Note: the PDK is modified. The flow below ran on IHP SG13G2 with a modified .lib file, in which the cells' delays, pin capacitances and power were randomly rescaled. The results are therefore not those of the original IHP SG13G2. The other PDK files (.lef, .gds, wire RC) are unchanged.

--- config.mk ---
export PLATFORM = ihp-sg13g2
export DESIGN_NAME = silife_sync_sequencer
export DESIGN_NICKNAME = d
export VERILOG_FILES = /design/src/rtl/silife_sync_pkg.sv /design/src/rtl/silife_sync_clkgen.sv /design/src/rtl/silife_sync_sequencer.sv
export SDC_FILE = /design/constraint.sdc
export NUM_CORES = 1
export LEC_CHECK = 0
export BUFFER_PORTS_ARGS = -buffer_cell sg13g2_buf_2
export CAP_MARGIN = 40
export CORE_MARGIN = 35
export CORE_UTILIZATION = 54
export DETAILED_ROUTE_END_ITERATION = 8
export LIB_FILES = /design/modified/sg13g2_stdcell_typ_1p20V_25C.lib
export PLACE_DENSITY = 0.78
export SKIP_CTS_REPAIR_TIMING = 1
export SLEW_MARGIN = 15
export SYNTH_ARGS = -nofsm -noshare
export SYNTH_HDL_FRONTEND = slang
export SYNTH_HIERARCHICAL = 1
export SYNTH_SLANG_ARGS = --single-unit
--- constraint.sdc ---
create_clock -name clk -period 1.3 [get_ports clk]
set_input_delay 0.13 -clock clk [delete_from_list [all_inputs] [get_ports clk]]
set_output_delay 0.13 -clock clk [all_outputs]
set_load 0.1 [all_outputs]
--- src/rtl/silife_sync_pkg.sv ---
// silife grid edge-sync sequencer: shared state encoding and the
// edge length constant used by both the sequencer and silife_grid_sync.
package silife_sync_pkg;

  localparam int SYNC_CELLS = 33;

  typedef enum logic [2:0] {
    ST_IDLE,
    ST_ACTIVE,
    ST_SHIFT,
    ST_DRAIN,
    ST_STEP
  } sync_state_t;

endpackage

--- src/rtl/silife_sync_clkgen.sv ---
// Sync clock generator: CELLS pulses, each D+1 cycles high then
// D+1 cycles low, launched by a one-cycle start strobe.
module silife_sync_clkgen
  import silife_sync_pkg::*;
#(
  parameter int CELLS     = SYNC_CELLS,
  parameter int DIV_WIDTH = 8
) (
  input  logic                 clk,
  input  logic                 reset,
  input  logic                 i_start,
  input  logic [DIV_WIDTH-1:0] i_div,
  output logic                 o_sync_clk,
  output logic                 o_done
);

  localparam int PW = $clog2(CELLS + 1);
  localparam logic [PW-1:0] LAST = PW'(CELLS - 1);

  logic                 run_q, run_d;
  logic                 hi_q, hi_d;
  logic [DIV_WIDTH-1:0] ph_q, ph_d;
  logic [PW-1:0]        cnt_q, cnt_d;
  logic                 ph_end;
  logic                 last;

  assign ph_end = (ph_q == i_div);
  assign last   = (cnt_q == LAST);

  always_comb begin
    run_d = run_q;
    hi_d  = hi_q;
    ph_d  = ph_q;
    cnt_d = cnt_q;
    if (i_start) begin
      run_d = 1'b1;
      hi_d  = 1'b1;
      ph_d  = '0;
      cnt_d = '0;
    end else if (run_q) begin
      if (ph_end) begin
        ph_d = '0;
        if (hi_q) begin
          hi_d = 1'b0;
        end else if (last) begin
          run_d = 1'b0;
        end else begin
          hi_d  = 1'b1;
          cnt_d = cnt_q + 1'b1;
        end
      end else begin
        ph_d = ph_q + 1'b1;
      end
    end
  end

  always_ff @(posedge clk) begin
    if (reset) begin
      run_q <= 1'b0;
      hi_q  <= 1'b0;
      ph_q  <= '0;
      cnt_q <= '0;
    end else begin
      run_q <= run_d;
      hi_q  <= hi_d;
      ph_q  <= ph_d;
      cnt_q <= cnt_d;
    end
  end

  assign o_sync_clk = hi_q;
  // done marks the final cycle of the last low phase
  assign o_done = run_q & ~hi_q & ph_end & last;

endmodule

--- src/rtl/silife_sync_sequencer.sv ---
// Per-generation sequencer: frames the edge sync, waits for the
// shifters to drain, then pulses the grid step (or bypasses in 1-chip mode).
module silife_sync_sequencer
  import silife_sync_pkg::*;
#(
  parameter int CELLS         = SYNC_CELLS,
  parameter int DIV_WIDTH     = 8,
  parameter int TIMEOUT_WIDTH = 16
) (
  input  logic                 clk,
  input  logic                 reset,
  input  logic                 i_enable,
  input  logic                 i_step,
  input  logic [DIV_WIDTH-1:0] i_clk_div,
  input  logic                 i_busy,
  output logic                 o_sync_clk,
  output logic                 o_sync_active,
  output logic                 o_grid_step,
  output logic                 o_ready,
  output logic                 o_timeout
);

  localparam logic [TIMEOUT_WIDTH-1:0] T_LAST = ~TIMEOUT_WIDTH'(1);

  sync_state_t              state_q, state_d;
  logic [DIV_WIDTH-1:0]     div_q;
  logic [DIV_WIDTH-1:0]     setup_q;
  logic [TIMEOUT_WIDTH-1:0] tcnt_q;
  logic                     to_q;
  logic                     setup_end;
  logic                     start;
  logic                     done;
  logic                     drain_to;
  logic                     accept;

  assign setup_end = (setup_q == div_q);
  assign start     = (state_q == ST_ACTIVE) && setup_end;
  assign drain_to  = i_busy && (tcnt_q == T_LAST);
  assign accept    = (state_q == ST_IDLE) && i_step && i_enable;

  silife_sync_clkgen #(
    .CELLS     (CELLS),
    .DIV_WIDTH (DIV_WIDTH)
  ) u_clkgen (
    .clk        (clk),
    .reset      (reset),
    .i_start    (start),
    .i_div      (div_q),
    .o_sync_clk (o_sync_clk),
    .o_done     (done)
  );

  always_ff @(posedge clk) begin
    if (reset) state_q <= ST_IDLE;
    else       state_q <= state_d;
  end

  always_comb begin
    state_d = state_q;
    unique case (state_q)
      ST_IDLE: begin
        if (i_step) state_d = i_enable ? ST_ACTIVE : ST_STEP;
      end
      ST_ACTIVE: if (setup_end) state_d = ST_SHIFT;
      ST_SHIFT:  if (done) state_d = ST_DRAIN;
      ST_DRAIN: begin
        if (!i_busy)       state_d = ST_STEP;
        else if (drain_to) state_d = ST_IDLE;
      end
      ST_STEP: state_d = ST_IDLE;
      default: state_d = ST_IDLE;
    endcase
  end

  // divider and enable are frozen at accept time for the whole sequence
  always_ff @(posedge clk) begin
    if (reset) begin
      div_q   <= '0;
      setup_q <= '0;
      tcnt_q  <= '0;
      to_q    <= 1'b0;
    end else begin
      if (accept) begin
        div_q <= i_clk_div;
        to_q  <= 1'b0;
      end else if (state_q == ST_DRAIN && drain_to) begin
        to_q <= 1'b1;
      end
      setup_q <= (state_q == ST_ACTIVE && !setup_end) ?
                 setup_q + 1'b1 : '0;
      tcnt_q  <= (state_q == ST_DRAIN) ? tcnt_q + 1'b1 : '0;
    end
  end

  always_comb begin
    o_sync_active = 1'b0;
    o_grid_step   = 1'b0;
    o_ready       = 1'b0;
    o_timeout     = to_q;
    unique case (state_q)
      ST_IDLE:   o_ready       = 1'b1;
      ST_ACTIVE: o_sync_active = 1'b1;
      ST_SHIFT:  o_sync_active = 1'b1;
      ST_STEP:   o_grid_step   = 1'b1;
      default:   ;
    endcase
  end

endmodule

--- ihp-sg13g2_excerpts/config.mk ---
# Some lines of ihp-sg13g2/config.mk
# A value set with ?= is a default, which the design's own settings replace.
export DONT_USE_CELLS += \
sg13g2_lgcp_1 \
sg13g2_sighold \
sg13g2_slgcp_1 \
sg13g2_dfrbp_2
export IO_PLACER_V ?= Metal2
export IO_PLACER_H ?= Metal3
export CORE_MARGIN ?= 17.5
export PLACE_DENSITY ?= 0.65
export MIN_ROUTING_LAYER    ?= Metal2
export MAX_ROUTING_LAYER    ?= Metal5
--- ihp-sg13g2_excerpts/tech.lef ---
# Some lines of ihp-sg13g2/lef/sg13g2_tech.lef
LAYER Metal2
  TYPE ROUTING ;
  DIRECTION VERTICAL ;
  PITCH 0.48 ;
  WIDTH 0.20 ;
END Metal2
LAYER Metal3
  TYPE ROUTING ;
  DIRECTION HORIZONTAL ;
  PITCH 0.42 ;
  WIDTH 0.20 ;
END Metal3
LAYER Metal4
  TYPE ROUTING ;
  DIRECTION VERTICAL ;
  PITCH 0.48 ;
  WIDTH 0.20 ;
END Metal4
LAYER Metal5
  TYPE ROUTING ;
  DIRECTION HORIZONTAL ;
  PITCH 0.42 ;
  WIDTH 0.20 ;
END Metal5
# Some lines of ihp-sg13g2/lef/sg13g2_stdcell.lef
SITE CoreSite
  CLASS CORE ;
  SIZE 0.48 BY 3.78 ;
END CoreSite
--- ihp-sg13g2_excerpts/setRC.tcl ---
# Some lines of ihp-sg13g2/setRC.tcl
# kohm/um and pF/um, for estimates until the routed wires are extracted.
set_layer_rc -layer Metal2 -resistance 2.53519E-03 -capacitance 1.69121E-04
set_layer_rc -layer Metal3 -resistance 1.54329E-03 -capacitance 1.82832E-04
set_layer_rc -layer Metal4 -resistance 6.31424E-04 -capacitance 1.66454E-04
set_layer_rc -layer Metal5 -resistance 6.84051E-04 -capacitance 8.57431E-05
set_wire_rc -signal -resistance 2.07259E-03 -capacitance 1.73072E-04
set_wire_rc -clock -resistance 2.48603E-03 -capacitance 1.44812E-04
--- ihp-sg13g2_excerpts/modified/cells.lib ---
/* modified .lib: these are not the original PDK's values */
/* An excerpt, not the whole library; the values are the modified ones that the flow read. It holds,
   for a selection of cell families, the type with the most instances after synthesis (run 1). It
   also covers part of the worst setup path after synthesis (run 1). Delay tables are given for some
   arcs of that path, cut to the rows and columns near its slews and loads. Of an arc's conditions,
   only those that set its delay on the path are kept. The other tables are samples, cut to their
   first index points. Other cells, attributes and tables are omitted. */
/* /design/modified/sg13g2_stdcell_typ_1p20V_25C.lib (modified) */
library (sg13g2_stdcell_typ_1p20V_25C) {
  delay_model : table_lookup;
  capacitive_load_unit (1,pf);
  leakage_power_unit : "1pW";
  time_unit : "1ns";
  voltage_unit : "1V";
  nom_voltage : 1.2;
  power_lut_template (POWER_7x7ds1) {
    variable_1 : input_transition_time;
    variable_2 : total_output_net_capacitance;
  }
  lu_table_template (TIMING_DELAY_7x7ds1) {
    variable_1 : input_net_transition;
    variable_2 : total_output_net_capacitance;
  }
  power_lut_template (passive_POWER_7x1ds1) {
    variable_1 : input_transition_time;
  }
  cell (sg13g2_a21oi_1) {
    area : 9.072;
    cell_leakage_power : 65.2519;
    pin (Y) {
      direction : "output";
      function : "!((A1*A2)+B1)";
    }
    pin (A1) {
      direction : "input";
      capacitance : 0.00235086;
      rise_capacitance : 0.00232902;
      fall_capacitance : 0.0023727;
    }
    pin (A2) {
      direction : "input";
      capacitance : 0.0023786;
      rise_capacitance : 0.00241474;
      fall_capacitance : 0.00234246;
    }
    pin (B1) {
      direction : "input";
      capacitance : 0.00224507;
      rise_capacitance : 0.00230006;
      fall_capacitance : 0.00219008;
    }
  }
  cell (sg13g2_a221oi_1) {
    area : 14.5152;
    pin (Y) {
      direction : "output";
      function : "!((A1*A2)+(B1*B2)+C1)";
      timing () {
        related_pin : "C1";
        timing_sense : negative_unate;
        timing_type : combinational;
        when : "(!A1 * !A2 * B1 * !B2)";
        cell_rise (TIMING_DELAY_7x7ds1) {
          index_1 ("0.0186, 0.0966");
          index_2 ("0.001, 0.0234");
          values ( \
            "0.0559686, 0.209654", \
            "0.0820947, 0.239366" \
          );
        }
      }
    }
    pin (A1) {
      direction : "input";
      capacitance : 0.00231391;
      rise_capacitance : 0.00229417;
      fall_capacitance : 0.00233364;
    }
    pin (A2) {
      direction : "input";
      capacitance : 0.00234193;
      rise_capacitance : 0.00237959;
      fall_capacitance : 0.00230427;
    }
    pin (B1) {
      direction : "input";
      capacitance : 0.00228113;
      rise_capacitance : 0.00227464;
      fall_capacitance : 0.00228762;
    }
    pin (B2) {
      direction : "input";
      capacitance : 0.00235606;
      rise_capacitance : 0.00240649;
      fall_capacitance : 0.00230563;
    }
    pin (C1) {
      direction : "input";
      capacitance : 0.0022276;
      rise_capacitance : 0.00228803;
      fall_capacitance : 0.00216718;
    }
  }
  cell (sg13g2_and2_1) {
    area : 9.072;
    cell_leakage_power : 107.336;
    pin (X) {
      direction : "output";
      function : "(A*B)";
    }
    pin (A) {
      direction : "input";
      capacitance : 0.00241543;
      rise_capacitance : 0.00241715;
      fall_capacitance : 0.0024137;
    }
    pin (B) {
      direction : "input";
      capacitance : 0.00240931;
      rise_capacitance : 0.00246002;
      fall_capacitance : 0.0023586;
    }
  }
  cell (sg13g2_and4_1) {
    area : 14.5152;
    pin (X) {
      direction : "output";
      function : "(A*B*C*D)";
      timing () {
        related_pin : "B";
        timing_sense : positive_unate;
        timing_type : combinational;
        cell_rise (TIMING_DELAY_7x7ds1) {
          index_1 ("0.0966, 0.174");
          index_2 ("0.001, 0.0234");
          values ( \
            "0.199448, 0.305492", \
            "0.229311, 0.33721" \
          );
        }
      }
    }
    pin (A) {
      direction : "input";
      capacitance : 0.00225128;
      rise_capacitance : 0.00223858;
      fall_capacitance : 0.00226398;
    }
    pin (B) {
      direction : "input";
      capacitance : 0.002371;
      rise_capacitance : 0.00240375;
      fall_capacitance : 0.00233824;
    }
    pin (C) {
      direction : "input";
      capacitance : 0.00236663;
      rise_capacitance : 0.00240822;
      fall_capacitance : 0.00232504;
    }
    pin (D) {
      direction : "input";
      capacitance : 0.00237419;
      rise_capacitance : 0.00242475;
      fall_capacitance : 0.00232362;
    }
  }
  cell (sg13g2_buf_2) {
    area : 9.072;
    cell_leakage_power : 112.558;
    pin (X) {
      direction : "output";
      function : "A";
      timing () {
        related_pin : "A";
        timing_sense : positive_unate;
        timing_type : combinational;
        cell_rise (TIMING_DELAY_7x7ds1) {
          index_1 ("0.0186, 0.0966");
          index_2 ("0.001, 0.0468, 0.078");
          values ( \
            "0.0756922, 0.170373, 0.229455", \
            "0.126236, 0.222376, 0.281394" \
          );
        }
      }
    }
    pin (A) {
      direction : "input";
      capacitance : 0.00196444;
      rise_capacitance : 0.00199725;
      fall_capacitance : 0.00193164;
    }
  }
  cell (sg13g2_dfrbpq_1) {
    area : 48.9888;
    cell_leakage_power : 331.835;
    pin (Q) {
      direction : "output";
      function : "IQ";
      timing () {
        related_pin : "CLK";
        timing_sense : non_unate;
        timing_type : rising_edge;
        cell_fall (TIMING_DELAY_7x7ds1) {
          index_1 ("0.0186, 0.0966");
          index_2 ("0.0648, 0.108, 0.18");
          values ( \
            "0.367048, 0.483673, 0.677653", \
            "0.413215, 0.529656, 0.724198" \
          );
        }
      }
    }
    pin (CLK) {
      direction : "input";
      capacitance : 0.00285277;
      rise_capacitance : 0.00305843;
      fall_capacitance : 0.00261283;
      internal_power () {
        rise_power (passive_POWER_7x1ds1) {
          index_1 ("0.0186, 0.0966");
          values ( \
            "0.00994212, 0.00959445" \
          );
        }
      }
    }
    pin (D) {
      direction : "input";
      capacitance : 0.00146221;
      rise_capacitance : 0.00145182;
      fall_capacitance : 0.00147261;
    }
    pin (RESET_B) {
      direction : "input";
      capacitance : 0.00523926;
      rise_capacitance : 0.00524949;
      fall_capacitance : 0.00523073;
    }
    ff (IQ,IQN) {
      clear : "RESET_B'";
      clocked_on : "CLK";
      next_state : "D";
    }
  }
  cell (sg13g2_inv_1) {
    area : 5.4432;
    cell_leakage_power : 56.0728;
    pin (Y) {
      direction : "output";
      function : "!(A)";
      timing () {
        related_pin : "A";
        timing_sense : negative_unate;
        timing_type : combinational;
        cell_rise (TIMING_DELAY_7x7ds1) {
          index_1 ("0.174, 0.3294, 0.6408, 1.263");
          index_2 ("0.001, 0.0234");
          values ( \
            "0.0499539, 0.16264", \
            "0.0620645, 0.215218", \
            "0.0762757, 0.291576", \
            "0.0914014, 0.390051" \
          );
        }
      }
    }
    pin (A) {
      direction : "input";
      capacitance : 0.00220794;
      rise_capacitance : 0.00224778;
      fall_capacitance : 0.0021681;
    }
  }
  cell (sg13g2_mux2_1) {
    area : 18.144;
    cell_leakage_power : 123.169;
    pin (X) {
      direction : "output";
      function : "(!S*A0)+(S*A1)";
      timing () {
        related_pin : "A1";
        timing_sense : positive_unate;
        timing_type : combinational;
        cell_rise (TIMING_DELAY_7x7ds1) {
          index_1 ("0.0186, 0.0966");
          index_2 ("0.001, 0.0234, 0.039");
          values ( \
            "0.0710181, 0.141295, 0.183188", \
            "0.102605, 0.174452, 0.216495" \
          );
        }
      }
    }
    pin (A0) {
      direction : "input";
      capacitance : 0.00205761;
      rise_capacitance : 0.00208903;
      fall_capacitance : 0.00202618;
    }
    pin (A1) {
      direction : "input";
      capacitance : 0.00213461;
      rise_capacitance : 0.00216591;
      fall_capacitance : 0.00210332;
    }
    pin (S) {
      direction : "input";
      capacitance : 0.00373723;
      rise_capacitance : 0.00377148;
      fall_capacitance : 0.00370298;
    }
  }
  cell (sg13g2_nand2_1) {
    area : 7.2576;
    cell_leakage_power : 40.6228;
    pin (Y) {
      direction : "output";
      function : "!(A*B)";
      timing () {
        related_pin : "A";
        timing_sense : negative_unate;
        timing_type : combinational;
        cell_rise (TIMING_DELAY_7x7ds1) {
          index_1 ("0.0186, 0.0966, 0.174");
          index_2 ("0.001, 0.0234, 0.039");
          values ( \
            "0.0236267, 0.0903347, 0.1353", \
            "0.0454538, 0.134694, 0.181263", \
            "0.0563465, 0.16984, 0.221971" \
          );
        }
      }
    }
    pin (A) {
      direction : "input";
      capacitance : 0.00227988;
      rise_capacitance : 0.00231284;
      fall_capacitance : 0.00224693;
    }
    pin (B) {
      direction : "input";
      capacitance : 0.00235271;
      rise_capacitance : 0.00244586;
      fall_capacitance : 0.00225956;
    }
  }
  cell (sg13g2_nor2_1) {
    area : 7.2576;
    cell_leakage_power : 54.7295;
    pin (Y) {
      direction : "output";
      function : "!(A+B)";
      internal_power () {
        related_pin : "B";
        rise_power (POWER_7x7ds1) {
          index_1 ("0.0186, 0.0966, 0.174");
          index_2 ("0.001, 0.0234, 0.039");
          values ( \
            "0.00315613, 0.00374646, 0.00375", \
            "0.00303827, 0.00338857, 0.00343876", \
            "0.00325599, 0.00335732, 0.00338422" \
          );
        }
      }
    }
    pin (A) {
      direction : "input";
      capacitance : 0.0022197;
      rise_capacitance : 0.00219889;
      fall_capacitance : 0.0022405;
    }
    pin (B) {
      direction : "input";
      capacitance : 0.00213091;
      rise_capacitance : 0.00218472;
      fall_capacitance : 0.0020771;
    }
  }
  cell (sg13g2_nor2b_1) {
    area : 9.072;
    pin (Y) {
      direction : "output";
      function : "!(A+!B_N)";
      timing () {
        related_pin : "A";
        timing_sense : negative_unate;
        timing_type : combinational;
        cell_fall (TIMING_DELAY_7x7ds1) {
          index_1 ("0.0186, 0.0966, 0.174");
          index_2 ("0.001, 0.0234");
          values ( \
            "0.0170546, 0.0574958", \
            "0.0336018, 0.0934346", \
            "0.0424954, 0.120237" \
          );
        }
      }
    }
    pin (A) {
      direction : "input";
      capacitance : 0.00213414;
      rise_capacitance : 0.00218809;
      fall_capacitance : 0.00208019;
    }
    pin (B_N) {
      direction : "input";
      capacitance : 0.00165413;
      rise_capacitance : 0.00167617;
      fall_capacitance : 0.00163209;
    }
  }
  cell (sg13g2_o21ai_1) {
    area : 9.072;
    cell_leakage_power : 60.7872;
    pin (Y) {
      direction : "output";
      function : "!((A1+A2)*B1)";
      timing () {
        related_pin : "A1";
        timing_sense : negative_unate;
        timing_type : combinational;
        cell_rise (TIMING_DELAY_7x7ds1) {
          index_1 ("0.0186, 0.0966");
          index_2 ("0.001, 0.0234, 0.039");
          values ( \
            "0.0481259, 0.161011, 0.238308", \
            "0.0686508, 0.184343, 0.261844" \
          );
        }
      }
    }
    pin (A1) {
      direction : "input";
      capacitance : 0.00310183;
      rise_capacitance : 0.00318705;
      fall_capacitance : 0.00301661;
    }
    pin (A2) {
      direction : "input";
      capacitance : 0.00307335;
      rise_capacitance : 0.00324534;
      fall_capacitance : 0.00290137;
    }
    pin (B1) {
      direction : "input";
      capacitance : 0.00295286;
      rise_capacitance : 0.00303565;
      fall_capacitance : 0.00287007;
    }
  }
  cell (sg13g2_or2_1) {
    area : 9.072;
    cell_leakage_power : 79.2775;
    pin (X) {
      direction : "output";
      function : "(A+B)";
      timing () {
        related_pin : "A";
        timing_sense : positive_unate;
        timing_type : combinational;
        cell_rise (TIMING_DELAY_7x7ds1) {
          index_1 ("0.0186, 0.0966");
          index_2 ("0.001, 0.0234, 0.039");
          values ( \
            "0.0546757, 0.118671, 0.160801", \
            "0.0907245, 0.155227, 0.197409" \
          );
        }
      }
    }
    pin (A) {
      direction : "input";
      capacitance : 0.00259219;
      rise_capacitance : 0.00258227;
      fall_capacitance : 0.0026021;
    }
    pin (B) {
      direction : "input";
      capacitance : 0.00241198;
      rise_capacitance : 0.00246641;
      fall_capacitance : 0.00235753;
    }
  }
  cell (sg13g2_tiehi) {
    area : 7.2576;
    cell_leakage_power : 41.2269;
    pin (L_HI) {
      direction : "output";
      function : "1";
    }
  }
  cell (sg13g2_xor2_1) {
    area : 14.5152;
    cell_leakage_power : 101.649;
    pin (X) {
      direction : "output";
      function : "(A^B)";
      timing () {
        related_pin : "A";
        timing_sense : non_unate;
        timing_type : combinational;
        cell_rise (TIMING_DELAY_7x7ds1) {
          index_1 ("0.0186, 0.0966, 0.174");
          index_2 ("0.001, 0.0234, 0.039");
          values ( \
            "0.0528536, 0.1716, 0.25293", \
            "0.0786056, 0.20139, 0.282984", \
            "0.094365, 0.226467, 0.308744" \
          );
        }
      }
      internal_power () {
        related_pin : "B";
        rise_power (POWER_7x7ds1) {
          index_1 ("0.0186, 0.0966, 0.174");
          index_2 ("0.001, 0.0234, 0.039");
          values ( \
            "0.00853478, 0.00803189, 0.0077719", \
            "0.00769779, 0.00763111, 0.00746313", \
            "0.00751085, 0.00753628, 0.007413" \
          );
        }
      }
    }
    pin (A) {
      direction : "input";
      capacitance : 0.0053431;
      rise_capacitance : 0.00540669;
      fall_capacitance : 0.0052795;
    }
    pin (B) {
      direction : "input";
      capacitance : 0.00477612;
      rise_capacitance : 0.0048516;
      fall_capacitance : 0.00470064;
    }
  }
}
Results with the modified .lib:
### Cells and area after synthesis (run 1), for the excerpt's cell types

Cells by type
* dfrbpq_1: count 52, total area 2547.4 um^2
* nor2_1: count 41, total area 297.6 um^2
* nand2_1: count 33, total area 239.5 um^2
* xor2_1: count 31, total area 450.0 um^2
* a21oi_1: count 13, total area 117.9 um^2
* and2_1: count 9, total area 81.6 um^2
* inv_1: count 8, total area 43.5 um^2
* mux2_1: count 6, total area 108.9 um^2
* and4_1: count 6, total area 87.1 um^2
* nor2b_1: count 5, total area 45.4 um^2
* buf_2: count 3, total area 27.2 um^2
* or2_1: count 3, total area 27.2 um^2
* a221oi_1: count 2, total area 29.0 um^2
* o21ai_1: count 2, total area 18.1 um^2
* tiehi: count 2, total area 14.5 um^2
* types not in the excerpt (12): count 70, total area 809.2 um^2
* all cells: count 286, total area 4944.2 um^2

### Cell delays on the worst setup path before layout (run 1)

OpenSTA, ideal clock, no wires.

* kind: register to register
* clock arrival at the launching flip-flop: 0.0000 ns

Arc by arc
* dfrbpq_1: timing arc CLK -> Q, edge in and out rise -> fall, input transition 0.0000 ns, output load 0.1044 pF, arc delay 0.4630 ns
* inv_1: timing arc A -> Y, edge in and out fall -> rise, input transition 0.3910 ns, output load 0.0184 pF, arc delay 0.1934 ns
* and4_1: timing arc B -> X, edge in and out rise -> rise, input transition 0.1565 ns, output load 0.0022 pF, arc delay 0.2282 ns
* mux2_1: timing arc A1 -> X, edge in and out rise -> rise, input transition 0.0479 ns, output load 0.0022 pF, arc delay 0.0866 ns
* nor2b_1: timing arc A -> Y, edge in and out rise -> fall, input transition 0.0288 ns, output load 0.0045 pF, arc delay 0.0260 ns
* a221oi_1: timing arc C1 -> Y, edge in and out fall -> rise, input transition 0.0223 ns, output load 0.0085 pF, arc delay 0.1088 ns
* mux2_1: timing arc S -> X, edge in and out rise -> fall, input transition 0.1611 ns, output load 0.0015 pF, arc delay 0.1835 ns

* arrival: 1.2895 ns
* required time: 1.1520 ns
* path slack: -0.1375 ns

Results with the modified .lib:
==> run_results.csv, run 1 <==
group,metric,value,unit
run_status,status,"finished with violations",
run_status,violations,"setup timing",
pwr,cellLeakagePower,120.8,nW
pwr,powerDensity,613.1,nW/um^2
sta,fin_skew,7.798,ps
global_route,antenna_found_initial,0,
floorplanning,io_pins,18,
placed_design,dp_hpwl,6262,um
global_route,grtUsageTotal,3.895,%
placed_design,place_ws,-132.1,ps
yosys,yosys_warnings,4,
yosys,synth_area_leaders,"dfrbpq_1 52%, xor2_1 9.1%, nor2_1 6.0%",
critical_path,worstPathRequired,1490,ps
clock_tree,cts_buffers,9,
sta,hold_viol,0,
cells_and_area,fillCellCount,389,
detailed_routing,wl_per_cell,19.79,um
pwr,ir_drop,9.853,mV
sta,fmax,0.6936,GHz
floorplanning,die_area,27450,um^2
placed_design,portBuffers,17,
sta,holdWs,43.59,ps
detailed_routing,vias_per_cell,5.282,
floorplanning,initial_core_util,57.06,%
critical_path,crit_type,"register to register",
floorplanning,rows,24,
cells_and_area,num_antenna_cells,0,
clock_tree,clock_latency,320,ps
sta,timing.final.ws_setup,-141.8,ps
detailed_routing,vias,2282,
critical_path,worstSetupStartpointType,"register",
placed_design,dpl-instance-area,5815,um^2
detailed_routing,ant_nets,0,
critical_path,crit_path_max_fanout,3,
detailed_routing,drtPass1Iterations,4,
cells_and_area,drive_gt1_share,14.81,%
cells_and_area,nets,440,
sta,fin_crit,1442,ps
detailed_routing,route.detailed.drc,0,
yosys,synth.avg_cell_area,17.29,um^2
clock_tree,clockBufferDepth,2,
global_route,grt_max_degree,9,
cells_and_area,mostFrequentLayoutCell,"buf_1",
yosys,mappedNetlistArea,4944,um^2
critical_path,end_kind,"register",
cells_and_area,postLayoutCellArea,6352,um^2
critical_path,cp.arrival,1630,ps
cells_and_area,final_cell_mix,"57 x buf_1, 52 x tiehi, 44 x dfrbpq_1",
clock_tree,root_buffer,"buf_4",
floorplanning,core,8666,um^2
floorplanning,chipWidth,165.7,um
detailed_routing,drt_wl_total,8548,um
clock_tree,cts.clk_slew.worst_paths,70,ps
yosys,syn_inst,286,
job,maxCapViolations,0,
sta,timing.final.max_slew_violations,0,
yosys,yosysSeqAreaShare,51.52,%
yosys,synth-seq-cells,52,
detailed_routing,drt-initial-drc-count,135,
yosys,synth_cell_types,27,
yosys,synth_area_leader_cell,"dfrbpq_1",
sta,drv_fanout,0,
clock_tree,cts_tree,"done",
clock_tree,cts_max_level,3,
sta,tightest_slew,305.0,ps
sta,rsz0062_at_grt,"yes",
global_route,grt_overflow,0,
global_route,grt_pass1_vias,2220,
floorplanning,num_tap_cells,0,
sta,relSlewSlack,87.84,%
clock_tree,clkSinkCount,52,
min_path,hold_path_class,"input pin to register",
sta,finalSetupViolCount,7,
yosys,synth_top_cell_area_share,51.52,%
global_route,grt_first_pass_wirelength,12720,um
sta,period_share,110.9,%
cells_and_area,areaGrowthSynthToFinish,28.48,%
placed_design,gp_congestion,0.4953,
floorplanning,die_h,165.7,um
-- per-layer routing --
layer   GRT usage, %  routed length (um)  part of all wire, %
Metal2         9.843                5077                   59
Metal3         6.131                3342                   39
Metal4             0                 122                  1.4
Metal5             0                   6                0.070
-- registers in the layout (all words and copies together) (netlist names) --
register	flops
u_clkgen/cnt_q	6
u_clkgen/ph_q	8
tcnt_q	16
div_q	8
state_q	3
o_timeout	1
u_clkgen/o_sync_clk	1
u_clkgen/run_q	1
setup_q	8
-- worst max-delay path: stages (launching register included) --
cell	delay, ps
dfrbpq_1	250
xnor2_1	100
nand4_1	170
nor4_2	110
and4_1	240
mux2_1	100
nor2b_1	30
a221oi_1	120
mux2_1	190
-- power breakdown --
| group | internal [mW] | switching, mW |
|---|---|---|
| Sequential | 2.05 | 0.0464 |
| Clock | 0.452 | 0.352 |
| Combinational | 0.437 | 0.553 |
-- final timing paths --
check                                 end  slack [ps]  depth (start not counted)              startpoint
setup / recovery  state_q[1]$_SDFFE_PP0P_        -140                          8   div_q[0]$_SDFFE_PP0P_
hold / removal    state_q[0]$_SDFFE_PP0P_          40                          3                i_enable
setup reg to reg  state_q[1]$_SDFFE_PP0P_        -140                          8   div_q[0]$_SDFFE_PP0P_
hold reg to reg    o_timeout$_SDFFE_PP0P_         330                          2  o_timeout$_SDFFE_PP0P_
-- stage by stage --
step / utilization [%] / TNS [ps] / power, mW / instances
detailed placement: 67.11 / -785.1 / 2.994 / 402
floorplan: - / -655.8 / 2.750 / 336
CTS: 69.54 / -1234 / 3.776 / 418
global placement: 67.11 / -253.3 / 2.979 / 402
finish: 73.30 / -396.3 / 3.895 / 432
global route: 73.30 / -1733 / 4.049 / 432
-- synth_stat cells --
master,count
buf_4,1
nor2b_1,5
inv_1,8
nand3_1,14
nand4_1,10
nand3b_1,3
nand2_1,33
and3_1,3
xnor2_1,17
nor3_1,8
nand2b_1,3
a221oi_1,2
xor2_1,31
nor3_2,3
and4_1,6
a21oi_1,13
nor2_1,41
o21ai_1,2
dfrbpq_1,52
and2_1,9
tiehi,2
nor4_2,1
mux2_1,6
buf_2,3
buf_1,3
or2_1,3
nor4_1,4
-- final cells by class --
class	count	area, um^2	share of cell area [%]
Sequential cell	52	2562	40.33
Multi-Input combinational cell	217	2346	36.93
Timing Repair Buffer	87	812.9	12.80
Tie cell	52	377.4	5.941
Clock buffer	16	210.5	3.313
Inverter	8	43.55	0.6855
-- kinds of logic (layout without fill, tap and decap cells) --
logic type / after synthesis / count (layout) / synth area share, %
AO/OA/AOI/OAI: 17 / 17 / 3.339
buffers and inverters: 15 / 111 / 2.165
multiplexers: 6 / 6 / 2.202
flip-flops: 52 / 52 / 51.52
XOR/XNOR: 48 / 48 / 14.09
other: 2 / 52 / 0.2936
AND/OR/NAND/NOR: 146 / 146 / 26.39
No activity file was read; power rests on OpenSTA's default activity.
==> inputs of run 2 (changes only) <==
Settings changed: CORE_UTILIZATION 54 to 60, PLACE_DENSITY 0.78 to 0.82.
Clock period 1.3 ns to 1.75 ns, I/O delays scaled along.
Results with the modified .lib:
==> run 2 against run 1 <==
The flow now finishes without violations. Clock power shrank 30%. Sequential cell count is the same. Clock skew decreased by 0.54 ps. Non-clock buffer count fell by 64. Highest routed layer is now Metal4. Combinational power fell by 44%. Largest power group unchanged. Cell count shrank 16%.
==> run_results.csv, run 2 (synthesis gave the netlist of run 1 again) <==
group,metric,value,unit
placed_design,place_ws,226.0,ps
detailed_routing,vias,1987,
critical_path,crit_path_max_fanout,5,
sta,fin_tns_setup,0,ps
detailed_routing,drtPass1Iterations,4,
pwr,cellLeakagePower,111.1,nW
floorplanning,num_tap_cells,0,
sta,fmax,0.6425,GHz
cells_and_area,final_cell_mix,"52 x dfrbpq_1, 52 x tiehi, 41 x nor2_1",
sta,drv_fanout,0,
critical_path,worstPathRequired,1940,ps
critical_path,crit_type,"register to register",
placed_design,dpl-instance-area,5441,um^2
detailed_routing,drt-initial-drc-count,120,
clock_tree,root_buffer,"buf_4",
clock_tree,clockBufferDepth,2,
pwr,pwr-share-comb,20.5,%
cells_and_area,largest_reg_flops,16,
detailed_routing,drt_wl_total,7537,um
floorplanning,core,7887,um^2
sta,period_share,88.94,%
cells_and_area,num_antenna_cells,0,
cells_and_area,top_register,"tcnt_q",
floorplanning,initial_core_util,62.69,%
pwr,p_int,2.034,mW
sta,finalSetupViolCount,0,
cells_and_area,drive_gt1_share,9.315,%
detailed_routing,wl_per_cell,20.65,um
pwr,ir_drop,3.312,mV
placed_design,portBuffers,17,
sta,rsz0062_at_grt,"no",
floorplanning,die_area,25850,um^2
global_route,grt_max_degree,9,
clock_tree,cts.clk_slew.worst_paths,70,ps
global_route,grt_overflow,0,
critical_path,end_kind,"register",
global_route,grtUsageTotal,4.074,%
run_status,status,"complete, no violations",
critical_path,worstSetupStartpointType,"register",
job,maxCapViolations,0,
pwr,p_seq_share,58.5,%
clock_tree,cts_max_level,3,
clock_tree,clock_latency,320,ps
floorplanning,chipWidth,160.8,um
cells_and_area,postLayoutCellArea,5630,um^2
pwr,powerDensity,476.9,nW/um^2
sta,timing.final.ws_setup,193.6,ps
placed_design,dp_hpwl,5923,um
sta,relSlewSlack,86.56,%
sta,fin_skew,7.261,ps
global_route,grt_first_pass_wirelength,12300,um
sta,timing.final.max_slew_violations,0,
pwr,power.switching,0.6506,mW
critical_path,cp.arrival,1740,ps
clock_tree,clkSinkCount,52,
pwr,switching_share,24.23,%
cells_and_area,areaGrowthSynthToFinish,13.87,%
floorplanning,rows,23,
cells_and_area,nets,376,
detailed_routing,route.detailed.drc,0,
global_route,grt_pass1_vias,2005,
detailed_routing,ant_nets,0,
detailed_routing,vias_per_cell,5.444,
global_route,antenna_found_initial,0,
pwr,clkPwrFrac,20.9,%
floorplanning,io_pins,18,
floorplanning,die_h,160.8,um
placed_design,gp_congestion,0.4684,
sta,hold_viol,0,
sta,fin_crit,1556,ps
sta,tightest_slew,336.9,ps
clock_tree,cts_tree,"done",
cells_and_area,post-route-util,71.38,%
sta,holdWs,37.58,ps
clock_tree,cts_buffers,9,
min_path,hold_path_class,"input pin to register",
[run 2: cell count changes in the layout (fill, tap and decap cells not counted), sizes merged]
cell         before  now
buf              95   36
dlygate4sd3       8    0
[run 2: cell type report]
| cell class | instances | area (um^2) |
|---|---|---|
| Multi-Input combinational cell | 217 | 2275 |
| Timing Repair Buffer | 23 | 197.8 |
| Clock buffer | 13 | 188.7 |
| Fill cell | 370 | 2257 |
| Tie cell | 52 | 377.4 |
| Sequential cell | 52 | 2547 |
| Inverter | 8 | 43.55 |
[run 2: power groups by stage]
stage          clock (mW)  sequential (mW)  combinational, mW
3_5_place_dp            0             1.60              0.548
6_report            0.562             1.57              0.552
4_1_cts             0.581             1.57              0.552
3_3_place_gp            0             1.60              0.541
2_1_floorplan           0             1.61              0.419
5_1_grt             0.621             1.58              0.598
[run 2: final timing paths]
check | start | to | slack (ps) | depth (start not counted)
setup / recovery | u_clkgen/ph_q[0]$_SDFFE_PP0P_ | state_q[1]$_SDFFE_PP0P_ | 190 | 8
hold / removal | i_clk_div[6] | div_q[6]$_SDFFE_PP0P_ | 40 | 3
setup reg to reg | u_clkgen/ph_q[0]$_SDFFE_PP0P_ | state_q[1]$_SDFFE_PP0P_ | 190 | 8
hold reg to reg | o_timeout$_SDFFE_PP0P_ | o_timeout$_SDFFE_PP0P_ | 340 | 2
[run 2: worst max-delay path: stages, from the launching register on]
cell and delay [ps]:
dfrbpq_1 300, xnor2_1 120, nand4_1 160, nor4_1 150, and4_1 250, mux2_1 100, nor2b_1 30, a221oi_1 140
mux2_1 190
[run 2: layer usage]
| metal | track usage, % | wire length (um) | share of wire, % | vias to the layer above |
|---|---|---|---|---|
| Metal1 | - | - | - | 1106 |
| Metal2 | 11.31 | 4483 | 59 | 841 |
| Metal3 | 5.594 | 2834 | 38 | 40 |
| Metal4 | 0 | 219 | 2.9 | 0 |
| Metal5 | 0 | 0 | 0 | - |
[run 2: stage by stage]
step	cells	power, mW
after floorplan	336	2.032
after global placement	352	2.140
after detailed placement	352	2.150
after CTS	365	2.704
after global routing	365	2.795
final	365	2.685
